File: config.mk
export PLATFORM = ihp-sg13g2
export DESIGN_NAME = video_timing_gen
export DESIGN_NICKNAME = d
export VERILOG_FILES = /design/src/rtl/video_timing_gen.sv
export SDC_FILE = /design/constraint.sdc
export NUM_CORES = 1
export LEC_CHECK = 0
export ABC_AREA = 1
export BUFFER_PORTS_ARGS = -buffer_cell sg13g2_buf_4
export CORE_AREA = 18 18 103 106
export CTS_CLUSTER_SIZE = 7
export DETAILED_ROUTE_END_ITERATION = 12
export DIE_AREA = 0 0 121 124
export PLACE_DENSITY_LB_ADDON = 0.08
export SLEW_MARGIN = 10
export SYNTH_ARGS = -nofsm -noshare
export SYNTH_HDL_FRONTEND = slang
export SYNTH_SLANG_ARGS = --single-unit
File: constraint.sdc
create_clock -name clk -period 2.3 [get_ports clk]
set_clock_uncertainty 0.2 [all_clocks]
set_input_delay 0.23 -clock clk [delete_from_list [all_inputs] [get_ports clk]]
set_output_delay 0.23 -clock clk [all_outputs]
set_load 0.005 [all_outputs]
File: src/rtl/video_timing_gen.sv
// VGA raster timing generator: pixel prescaler, H/V counters, sync/DE delay line
// matching the upstream pixel pipeline, and a registered colour/sync output stage.
module video_timing_gen #(
    parameter int H_ACTIVE         = 640,
    parameter int H_FRONT_PORCH    = 16,
    parameter int H_SYNC           = 96,
    parameter int H_BACK_PORCH     = 48,
    parameter int V_ACTIVE         = 480,
    parameter int V_FRONT_PORCH    = 10,
    parameter int V_SYNC           = 2,
    parameter int V_BACK_PORCH     = 33,
    parameter bit HSYNC_POL        = 1'b1,
    parameter bit VSYNC_POL        = 1'b1,
    parameter int CLK_DIV          = 2,
    parameter int PIPE_DELAY       = 2,
    parameter int COLOR_BITS       = 4,
    parameter int FRAME_LEAD_LINES = 1,
    localparam int H_TOTAL = H_ACTIVE + H_FRONT_PORCH + H_SYNC + H_BACK_PORCH,
    localparam int V_TOTAL = V_ACTIVE + V_FRONT_PORCH + V_SYNC + V_BACK_PORCH,
    localparam int XW      = $clog2(H_TOTAL),
    localparam int YW      = $clog2(V_TOTAL)
) (
    input  logic                      clk,
    input  logic                      rst_n,
    input  logic                      enable,
    input  logic [3*COLOR_BITS-1:0]   pixel_rgb,
    input  logic [YW-1:0]             irq_line,
    output logic                      next_pixel,
    output logic                      next_line,
    output logic                      next_frame,
    output logic                      vblank_pulse,
    output logic                      line_irq,
    output logic [XW-1:0]             x_pos,
    output logic [YW-1:0]             y_pos,
    output logic [COLOR_BITS-1:0]     vga_r,
    output logic [COLOR_BITS-1:0]     vga_g,
    output logic [COLOR_BITS-1:0]     vga_b,
    output logic                      vga_hsync,
    output logic                      vga_vsync,
    output logic                      vga_de
);

    localparam int DW = (CLK_DIV > 1) ? $clog2(CLK_DIV) : 1;
    localparam int CW = 3 * COLOR_BITS;

    localparam logic [DW-1:0] DIV_LAST    = DW'(CLK_DIV - 1);
    localparam logic [XW-1:0] H_LAST      = XW'(H_TOTAL - 1);
    localparam logic [XW-1:0] H_ACT_END   = XW'(H_ACTIVE);
    localparam logic [XW-1:0] HS_START    = XW'(H_ACTIVE + H_FRONT_PORCH);
    localparam logic [XW-1:0] HS_END      = XW'(H_ACTIVE + H_FRONT_PORCH + H_SYNC);
    localparam logic [YW-1:0] V_LAST      = YW'(V_TOTAL - 1);
    localparam logic [YW-1:0] V_ACT_END   = YW'(V_ACTIVE);
    localparam logic [YW-1:0] VS_START    = YW'(V_ACTIVE + V_FRONT_PORCH);
    localparam logic [YW-1:0] VS_END      = YW'(V_ACTIVE + V_FRONT_PORCH + V_SYNC);
    localparam logic [YW-1:0] VBLANK_LINE = YW'(V_ACTIVE - 1);
    localparam logic [YW-1:0] FRAME_LINE  = YW'(V_TOTAL - 1 - FRAME_LEAD_LINES);

    logic [DW-1:0] div_cnt_reg;
    logic [XW-1:0] x_reg;
    logic [YW-1:0] y_reg;
    logic          pix_en;
    logic          h_last;
    logic          v_last;

    // Raw and delayed control bits, packed as {hsync, vsync, active}
    logic [2:0]    raw_ctrl;
    logic [2:0]    dly_ctrl;

    logic          de_reg;
    logic          hsync_reg;
    logic          vsync_reg;
    logic [CW-1:0] rgb_reg;

    assign pix_en = enable && (div_cnt_reg == DIV_LAST);
    assign h_last = (x_reg == H_LAST);
    assign v_last = (y_reg == V_LAST);

    always_ff @(posedge clk or negedge rst_n) begin
        if (!rst_n) begin
            div_cnt_reg <= '0;
        end else if (!enable) begin
            div_cnt_reg <= '0;
        end else begin
            div_cnt_reg <= pix_en ? '0 : div_cnt_reg + 1'b1;
        end
    end

    always_ff @(posedge clk or negedge rst_n) begin
        if (!rst_n) begin
            x_reg <= '0;
            y_reg <= '0;
        end else if (!enable) begin
            x_reg <= '0;
            y_reg <= '0;
        end else if (pix_en) begin
            if (h_last) begin
                x_reg <= '0;
                y_reg <= v_last ? '0 : y_reg + 1'b1;
            end else begin
                x_reg <= x_reg + 1'b1;
            end
        end
    end

    assign raw_ctrl[2] = (x_reg >= HS_START) && (x_reg < HS_END);
    assign raw_ctrl[1] = (y_reg >= VS_START) && (y_reg < VS_END);
    assign raw_ctrl[0] = (x_reg < H_ACT_END) && (y_reg < V_ACT_END);

    // Delay line advances per pixel so sync/DE line up with the colour arriving
    // from the upstream pipeline PIPE_DELAY pixels after its position was issued.
    generate
        if (PIPE_DELAY == 0) begin : g_no_pipe
            assign dly_ctrl = raw_ctrl;
        end else begin : g_pipe
            logic [2:0] pipe_reg [PIPE_DELAY];

            always_ff @(posedge clk or negedge rst_n) begin
                if (!rst_n) begin
                    for (int i = 0; i < PIPE_DELAY; i++) pipe_reg[i] <= 3'b000;
                end else if (!enable) begin
                    for (int i = 0; i < PIPE_DELAY; i++) pipe_reg[i] <= 3'b000;
                end else if (pix_en) begin
                    pipe_reg[0] <= raw_ctrl;
                    for (int i = 1; i < PIPE_DELAY; i++) pipe_reg[i] <= pipe_reg[i-1];
                end
            end

            assign dly_ctrl = pipe_reg[PIPE_DELAY-1];
        end
    endgenerate

    always_ff @(posedge clk or negedge rst_n) begin
        if (!rst_n) begin
            de_reg    <= 1'b0;
            rgb_reg   <= '0;
            hsync_reg <= ~HSYNC_POL;
            vsync_reg <= ~VSYNC_POL;
        end else if (!enable) begin
            de_reg    <= 1'b0;
            rgb_reg   <= '0;
            hsync_reg <= ~HSYNC_POL;
            vsync_reg <= ~VSYNC_POL;
        end else if (pix_en) begin
            de_reg    <= dly_ctrl[0];
            rgb_reg   <= dly_ctrl[0] ? pixel_rgb : '0;
            hsync_reg <= dly_ctrl[2] ? HSYNC_POL : ~HSYNC_POL;
            vsync_reg <= dly_ctrl[1] ? VSYNC_POL : ~VSYNC_POL;
        end
    end

    // Strobes are high in the clk whose edge performs the update they describe
    assign next_pixel   = pix_en;
    assign next_line    = pix_en && h_last;
    assign vblank_pulse = next_line && (y_reg == VBLANK_LINE);
    assign next_frame   = next_line && (y_reg == FRAME_LINE);
    assign line_irq     = next_line && (y_reg == irq_line);

    assign x_pos     = x_reg;
    assign y_pos     = y_reg;
    assign vga_r     = rgb_reg[3*COLOR_BITS-1:2*COLOR_BITS];
    assign vga_g     = rgb_reg[2*COLOR_BITS-1:COLOR_BITS];
    assign vga_b     = rgb_reg[COLOR_BITS-1:0];
    assign vga_hsync = hsync_reg;
    assign vga_vsync = vsync_reg;
    assign vga_de    = de_reg;

endmodule

==> Word-level counts from Yosys, hierarchy flattened <==
Cells that the tools add are included.
{ "totals": {"regBits": 42, "latch_bits": 0, "ramBits": 0, "rom_bits": 0, "in_bits": 25, "output_inout_bits": 40, "wordCells": 56, "mem_count": 0} }
{ "classes": {"add_sub_neg": 3, "multipliers": 0, "div": 0, "magnitude_cmp": 6, "n_eq_ne": 7, "shifts": 0, "mux": 22, "bitwise": 0, "n_reduce_logical": 9} }
{ "ops": {"columns": ["cell", "n"], "rows": [
  ["10-bit two-way mux", 7],
  ["12-bit two-way mux", 3],
  ["10-bit equality test, second input constant", 3],
  ["10-bit by 1-bit adder with 10-bit output, second input constant", 2],
  ["10-bit less-than comparator, second input constant", 2],
  ["10-bit by 9-bit less-than comparator with 1-bit output, second input constant", 2],
  ["6-bit two-way mux", 2],
  ["10-bit equality test", 1],
  ["10-bit by 9-bit equality test with 1-bit output, second input constant", 1],
  ["10-bit greater-or-equal comparator, second input constant", 1],
  ["10-bit by 9-bit greater-or-equal comparator with 1-bit output, second input constant", 1],
  ["1-bit two-way mux", 10],
  ["1-bit logical AND", 8],
  ["2-bit by 1-bit != test with 1-bit output, second input constant", 2],
  ["2-bit AND reduction", 1],
  ["1-bit adder, second input constant", 1]
]} }

==> Logic depth before layout (Yosys ltp) <==
Gate-level depths: netlist of run 1.
{ "depth": {"word_depth": 5, "mapped_depth": 8, "ltp_nobuf": 8} }

==> Least setup slack after synthesis of run 1 <==
Ideal clock, no wire load.
{ "synth_path": {"path_kind": "reg-to-output", "startpoint": "register x_reg[0], in the netlist x_pos[0]", "endpoint": "output port vblank_pulse", "t_arrival_ps": 818, "t_required_ps": 1870, "path_slack_ps": 1052, "path_stages_with_launch": 7, "n_path_buf": 0, "path_cell_list": "dfrbpq_1 nand2_2 nor3_2 nand2_2 nor2_1 nand2_2 nor4_1"} }
{ "synth_between": {"elab_chain_cells": 3} }
{ "synth_lines": {"columns": ["item", "line", "source"], "rows": [
  ["start, declared", "59", "logic [XW-1:0] x_reg;"],
  ["start signal, assigned", "100", "x_reg <= x_reg + 1'b1;"],
  ["10-bit equality test", "75", "assign h_last = (x_reg == H_LAST);"],
  ["1-bit logical AND", "153", "assign next_line = pix_en && h_last;"],
  ["1-bit logical AND", "154", "assign vblank_pulse = next_line && (y_reg == VBLANK_LINE);"],
  ["end, declared", "31", "output logic vblank_pulse,"]
]} }
No other way between the ends.

==> Worst setup path in the final report of run 1 <==
Ends and elaborated chain as after synthesis.

==> results.yml, run 1 <==
floorplanning:
  initial_core_util_pct: 53.8
  rows: 23
  die_w_um: 121
  taps: 0
  dieArea_um2: 15000
  core_um2: 7340
  io_pins: 65
  die_h_um: 124
synthesis:
  syn-cell-area_um2: 3950
  synth.distinct_cells: 23
  synth_simple_gate_area_share_pct: 27.9
  syn_inst: 275
  synth.area.mux_share_pct: 0
  synth_area_per_cell_um2: 14.4
  synth_area_leader_cell: "dfrbpq_1"
  synthMostInstantiatedCell: "nand2_1"
  ys.flop_type: "dfrbpq_1"
  ys_warn_count: 1
  synth_nets: 300
  yosysTopAreaCellShare_pct: 52.1
  ys_ff_latch: 42
  synth_compound_area_share_pct: 9.55
  yosysSeqAreaShare_pct: 52.1
  synth_area_leaders: "dfrbpq_1 (52%), nand2_1 (12%), o21ai_1 (7.1%)"
  ys_top_cells_by_count: "nand2_1 (63), inv_1 (45), dfrbpq_1 (42), o21ai_1 (31), nor2_1 (25)"
  synth-xor-area-share_pct: 3.31
  synth_comb_area_leader: "simple AND/OR/NAND/NOR gates"
place:
  gp_congestion: 0.504
  dpl_worst_slack_ps: 753
  dp.final_hpwl_mm: 6.51
  port_buffers: 64
critical_path:
  path_cells: "nand2_2 > nor3_2 > nand2_2 > nor2_1 > nand2_2 > nor4_1 > buf_4"
  worst_setup_path_start_kind: "flip-flop"
  cp_slowest_stage_delay_ps: 250
  r2r-start: "x_pos[0]"
  crit_required_ps: 1870
  end_kind: "output pin"
  worst-setup-path-type: "reg2out"
  path_common_cell: "nand2_2"
  rr_worst_depth: 9
  timing.rr.end: "y_pos[0]"
  crit_fanout: 6
  regToRegSetupSlack_ps: 780
  crit_arrival_ps: 1350
  cp_slowest_cell: "dfrbpq_1"
routing:
  vias_per_cell: 5.42
  drt.antenna.violating_nets: 0
  wl_metal3_mm: 3.36
  finalWirelength_mm: 8.13
  drt-metal2-wl_mm: 4.54
  firstDrtPassIters: 4
  dr_wl_metal4_um: 218
  drc: 0
  post_drt_wl_per_cell_um: 21.4
  drtIter0Drc: 136
  via_count: 2056
finish:
  largest_register_ffs: 12
  fillers: 347
  final_nets: 400
  syn_to_final_growth_pct: 35.4
  n_antenna_cell: 0
  drive_above_1_share_pct: 21.9
cts:
  cts-buffers-inserted: 9
  cts_setup_buffers: 0
  cts_tree: "done"
  cts.clk_slew.worst_paths_ps: 40
  cts_buffer_depth: 2
  clockRootBuffer: "buf_4"
  cts_sinks: 42
  cts_resized: 0
  insertion_delay_ps: 220
  htreeDepth: 3
global_route:
  overflow: 0
  grt_max_degree: 9
  first_global_vias: 2118
  grt_pass1_wl_mm: 13.5
  grt_antenna_before_repair: 0
  grt_use_total_pct: 7.97
min_path:
  worstHoldStart: "dly_ctrl[2]"
  hp-class: "reg2reg"
  min_path_cells: 2
  min_to: "dly_ctrl[2]"
timing:
  worst_slew_pin_slew_ps: 225
  drv_fanout: 0
  relSlewSlack_pct: 91.0
  maxSlewViolCount: 0
  fmax_mhz: 563
  fin_tns_setup_ps: 0
  final_hold_viol_count: 0
  rsz0062_at_grt: "no"
  setup_violations: 0
  post-route-period-util_pct: 77.2
  setup_ws_ps: 524
  hold_ws_ps: 91.6
  fin_crit_ps: 1780
status:
  status: "complete, no violations"
power_and_ir_drop:
  power_density_nw_per_um2: 265
  peakVddDrop_mv: 2.44
  power.leakage_nw: 162
  total_power_w: 0.00141
flow_run:
  drv_cap: 0
## power breakdown
group | switching [W] | internal [W] | total, W
Combinational | 0.0000428 | 0.0000521 | 0.0000950
Sequential | 0.00000661 | 0.000996 | 0.00100
Clock | 0.000165 | 0.000152 | 0.000317
Total | 0.000215 | 0.00120 | 0.00141
## logic make-up (layout without fill, tap and decap cells)
logic type	Yosys count	in the layout
AOI/OAI and AO/OA	40	40
and+or+nand+nor	134	134
xor gates and xnor gates	9	9
DFF	42	42
buffers and inverters	50	154
## worst max path at each step
stage	start	endpoint	slack [ps]
after floorplan	x_pos[0]	vblank_pulse	1050
after global placement	x_pos[0]	vblank_pulse	790
after detailed placement	enable	rgb_reg[4]	750
after CTS	x_pos[0]	vblank_pulse	520
after global routing	x_pos[0]	vblank_pulse	380
final	x_pos[0]	vblank_pulse	520
## metrics by stage
| step | instances | area [um^2] | utilization [%] |
|---|---|---|---|
| 2_1_floorplan | 275 | 3950 | - |
| 3_3_place_gp | 350 | 4960 | 67.5 |
| 3_5_place_dp | 350 | 4960 | 67.5 |
| 4_1_cts | 378 | 5330 | 72.6 |
| 5_1_grt | 379 | 5350 | 72.8 |
| 6_report | 379 | 5350 | 72.8 |
## placed cells by master (no fill, tap or decap)
cell and instances:
buf_4 73, nand2_1 63, inv_1 51, dfrbpq_1 42
o21ai_1 31, nor2_1 25, nand3_1 16, buf_1 15
dlygate4sd3_1 14, nor3_1 9, xor2_1 7, nand2_2 5
nor2b_1 5, a22oi_1 4, nor4_1 3, a21oi_1 3
nor3_2 2, nand4_1 2, nor2_2 2, a21o_1 2
xnor2_1 2, inv_2 1, and3_1 1, or4_1 1
## critical path, delay by kind of cell (launching register included)
kind	cells	cell delay [ps]
buf+inv	1	140
flops	1	250
simple gates	6	730
## area by class of cell
cell class              count  area (um^2)  area share [%]
flip-flops and latches     42         2060            38.5
inverters                  46          252            4.72
clock inverters             6         32.7           0.611
multi-input cells         183         1610            30.1
repair buffers             93         1270            23.7
clock buffers               9          131            2.44
## what timing repair did
item | 4_1_cts | 5_1_grt
hold endpoints to repair | 14 | 4
hold buffers | 13 | 1
endpoints found under the setup margin | 0 | 0
## metal layers
metal | vias to the layer above | share of wire, % | global-route usage, %
Metal3 | 45 | 41 | 11.5
Metal2 | 898 | 56 | 21.3
Metal5 | - | 0 | 0
Metal1 | 1113 | - | -
Metal4 | 0 | 2.7 | 0
No activity file was read; power rests on OpenSTA's default activity.
==> inputs of run 2 (changes only) <==
- CORE_AREA: 18 18 103 106 -> 18 18 106 109
- DIE_AREA: 0 0 121 124 -> 0 0 124 127
- clock period: 2.3 -> 1.75 ns (I/O delays scaled with it)
==> run 2 against run 1 <==
Net effect:
- die area up 5.0%
- register-to-register slack worse by 520 ps
- worst hold slack about the same
- non-clock buffer count up 4
- combinational power up 35%
- largest cell class unchanged
- critical path type unchanged
- cell count up 1.1%
- core utilization down 1.7 points
- first-iteration DRC count up 7.4%
- routed wire length up 3.1%
==> results.yml, run 2 (same netlist as run 1, synthesis figures left out) <==
status:
  status: "complete, no violations"
global_route:
  first_global_vias: 2066
  grt_max_degree: 9
  overflow: 0
  grt_pass1_wl_mm: 13.4
  grt_antenna_before_repair: 0
  grt_use_total_pct: 7.68
critical_path:
  cp_slowest_cell: "dfrbpq_2"
  path_common_cell: "nand2_2"
  crit_required_ps: 1370
  worst_path_dominant_cell_family: "simple AND/OR/NAND/NOR gates"
  worst_setup_path_start_kind: "flip-flop"
  crit_fanout: 6
  path_cells: "nand2_2 > nor3_2 > nand2_2 > nor2_1 > nand2_2 > nor4_1 > buf_4"
  end_kind: "output pin"
  cp_num_buf_inv: 1
  r2r-start: "x_pos[0]"
  cp_slowest_stage_delay_ps: 220
  crit_arrival_ps: 1220
  worst-setup-path-type: "reg2out"
  timing.rr.end: "y_pos[9]"
  rr_worst_depth: 10
  regToRegSetupSlack_ps: 260
routing:
  drc: 0
  finalWirelength_mm: 8.38
  firstDrtPassIters: 4
  drtIter0Drc: 146
  vias_per_cell: 5.47
  drt.antenna.violating_nets: 0
  via_count: 2096
  post_drt_wl_per_cell_um: 21.9
cts:
  cts-buffers-inserted: 9
  cts_tree: "done"
  cts_sinks: 42
  htreeDepth: 3
  clockRootBuffer: "buf_4"
  insertion_delay_ps: 230
  cts.clk_slew.worst_paths_ps: 40
  cts_buffer_depth: 2
power_and_ir_drop:
  power.leakage_nw: 175
  power_density_nw_per_um2: 346
  pwr-share-seq_pct: 70.5
  peakVddDrop_mv: 1.92
  clockPowerShare_pct: 22.7
  swShare_pct: 15.5
  total_power_w: 0.00187
  power.switching_w: 0.000290
  intPower_w: 0.00158
  combPwrFrac_pct: 6.8
finish:
  seqCellArea_um2: 2060
  largest_register_ffs: 12
  stdcell_count: 383
  n_antenna_cell: 0
  final_common_cell: "buf_4"
  syn_to_final_growth_pct: 36.7
  mostFrequentLayoutCells: "buf_4 (76), nand2_1 (63), inv_1 (51), dfrbpq_1 (41), o21ai_1 (31)"
  multi_input_area_um2: 1610
  fillers: 374
  final_nets: 404
  drive_above_1_share_pct: 22.7
place:
  dpl_worst_slack_ps: 282
  gp_congestion: 0.515
  dp.cells: 351
  dp.final_hpwl_mm: 6.44
  port_buffers: 64
timing:
  post-route-period-util_pct: 91.4
  rsz0062_at_grt: "no"
  relSlewSlack_pct: 89.2
  fmax_mhz: 625
  worst_slew_pin_slew_ps: 272
  fin_tns_setup_ps: 0
  maxSlewViolCount: 0
  fin_crit_ps: 1600
  setup_violations: 0
  drv_fanout: 0
  final_hold_viol_count: 0
  setup_ws_ps: 150
floorplanning:
  die_w_um: 124
  io_pins: 65
  dieArea_um2: 15700
  rows: 23
  taps: 0
  initial_core_util_pct: 52.0
  core_um2: 7600
  die_h_um: 127
min_path:
  min_path_cells: 2
  hp-class: "reg2reg"
  worstHoldStart: "dly_ctrl[2]"
  min_to: "dly_ctrl[2]"
flow_run:
  drv_cap: 0
-- run 2: cell count changes in the layout (fill, tap and decap cells not counted) --
cell	previous run	this run
buf_4	73	76
buf_1	15	16
dfrbpq_1	42	41
dfrbpq_2	0	1
-- run 2: cell type report --
| type | instances | share of cell area (%) |
|---|---|---|
| multi-input combinational | 183 | 29.8 |
| timing repair buffer | 97 | 24.4 |
| clock inverter | 6 | 0.605 |
| sequential | 42 | 38.1 |
| clock buffer | 9 | 2.42 |
| inverter | 46 | 4.67 |
-- run 2: stage by stage --
step                utilization (%)  hold slack (ps)  instance area [um^2]
floorplan                         -             62.4                  3950
global placement               65.6             79.4                  4980
detailed placement             65.6             83.6                  4980
CTS                            70.7             97.1                  5370
global route                   71.1              107                  5400
finish                         71.1             91.9                  5400
-- run 2: worst reg2reg max path: stages, from the launching register on --
cell and delay (ps):
dfrbpq_2 220, nand2_2 80, nor3_2 130, nand2_2 110, nor2_1 100, nand2_2 100, buf_1 90, nand2_2 40
buf_1 170, nand2_1 100, nand2_1 40
-- run 2: worst max-delay path by stage --
stage,startpoint,endpoint,slack (ps),depth (start not counted)
2_1_floorplan,x_pos[0],vblank_pulse,560,6
3_3_place_gp,x_pos[0],y_pos[0],350,9
3_5_place_dp,x_pos[0],y_pos[9],280,9
4_1_cts,x_pos[0],vblank_pulse,60,7
5_1_grt,x_pos[0],vblank_pulse,10,7
6_report,x_pos[0],vblank_pulse,150,7
-- run 2: power groups by stage --
stage / registers, W / logic [W] / clock network, W
3_5_place_dp: 0.00133 / 0.000109 / 0
2_1_floorplan: 0.00133 / 0.0000352 / 0
4_1_cts: 0.00132 / 0.000129 / 0.000430
5_1_grt: 0.00132 / 0.000141 / 0.000473
3_3_place_gp: 0.00133 / 0.000107 / 0
6_report: 0.00132 / 0.000128 / 0.000424
-- run 2: timing repair --
action                                 4_1_cts  5_1_grt
setup endpoints to repair                    0        1
resized for setup                            0        1
hold buffers                                14        0
endpoints found under the hold margin       20        0
setup buffers                                0        3
-- run 2: routing by layer --
metal / global-route usage, % / wire, um / vias up
Metal5: 0 / 0 / -
Metal4: 0 / 185 / 0
Metal3: 10.7 / 3480 / 30
Metal2: 21.6 / 4710 / 945
Metal1: - / - / 1121
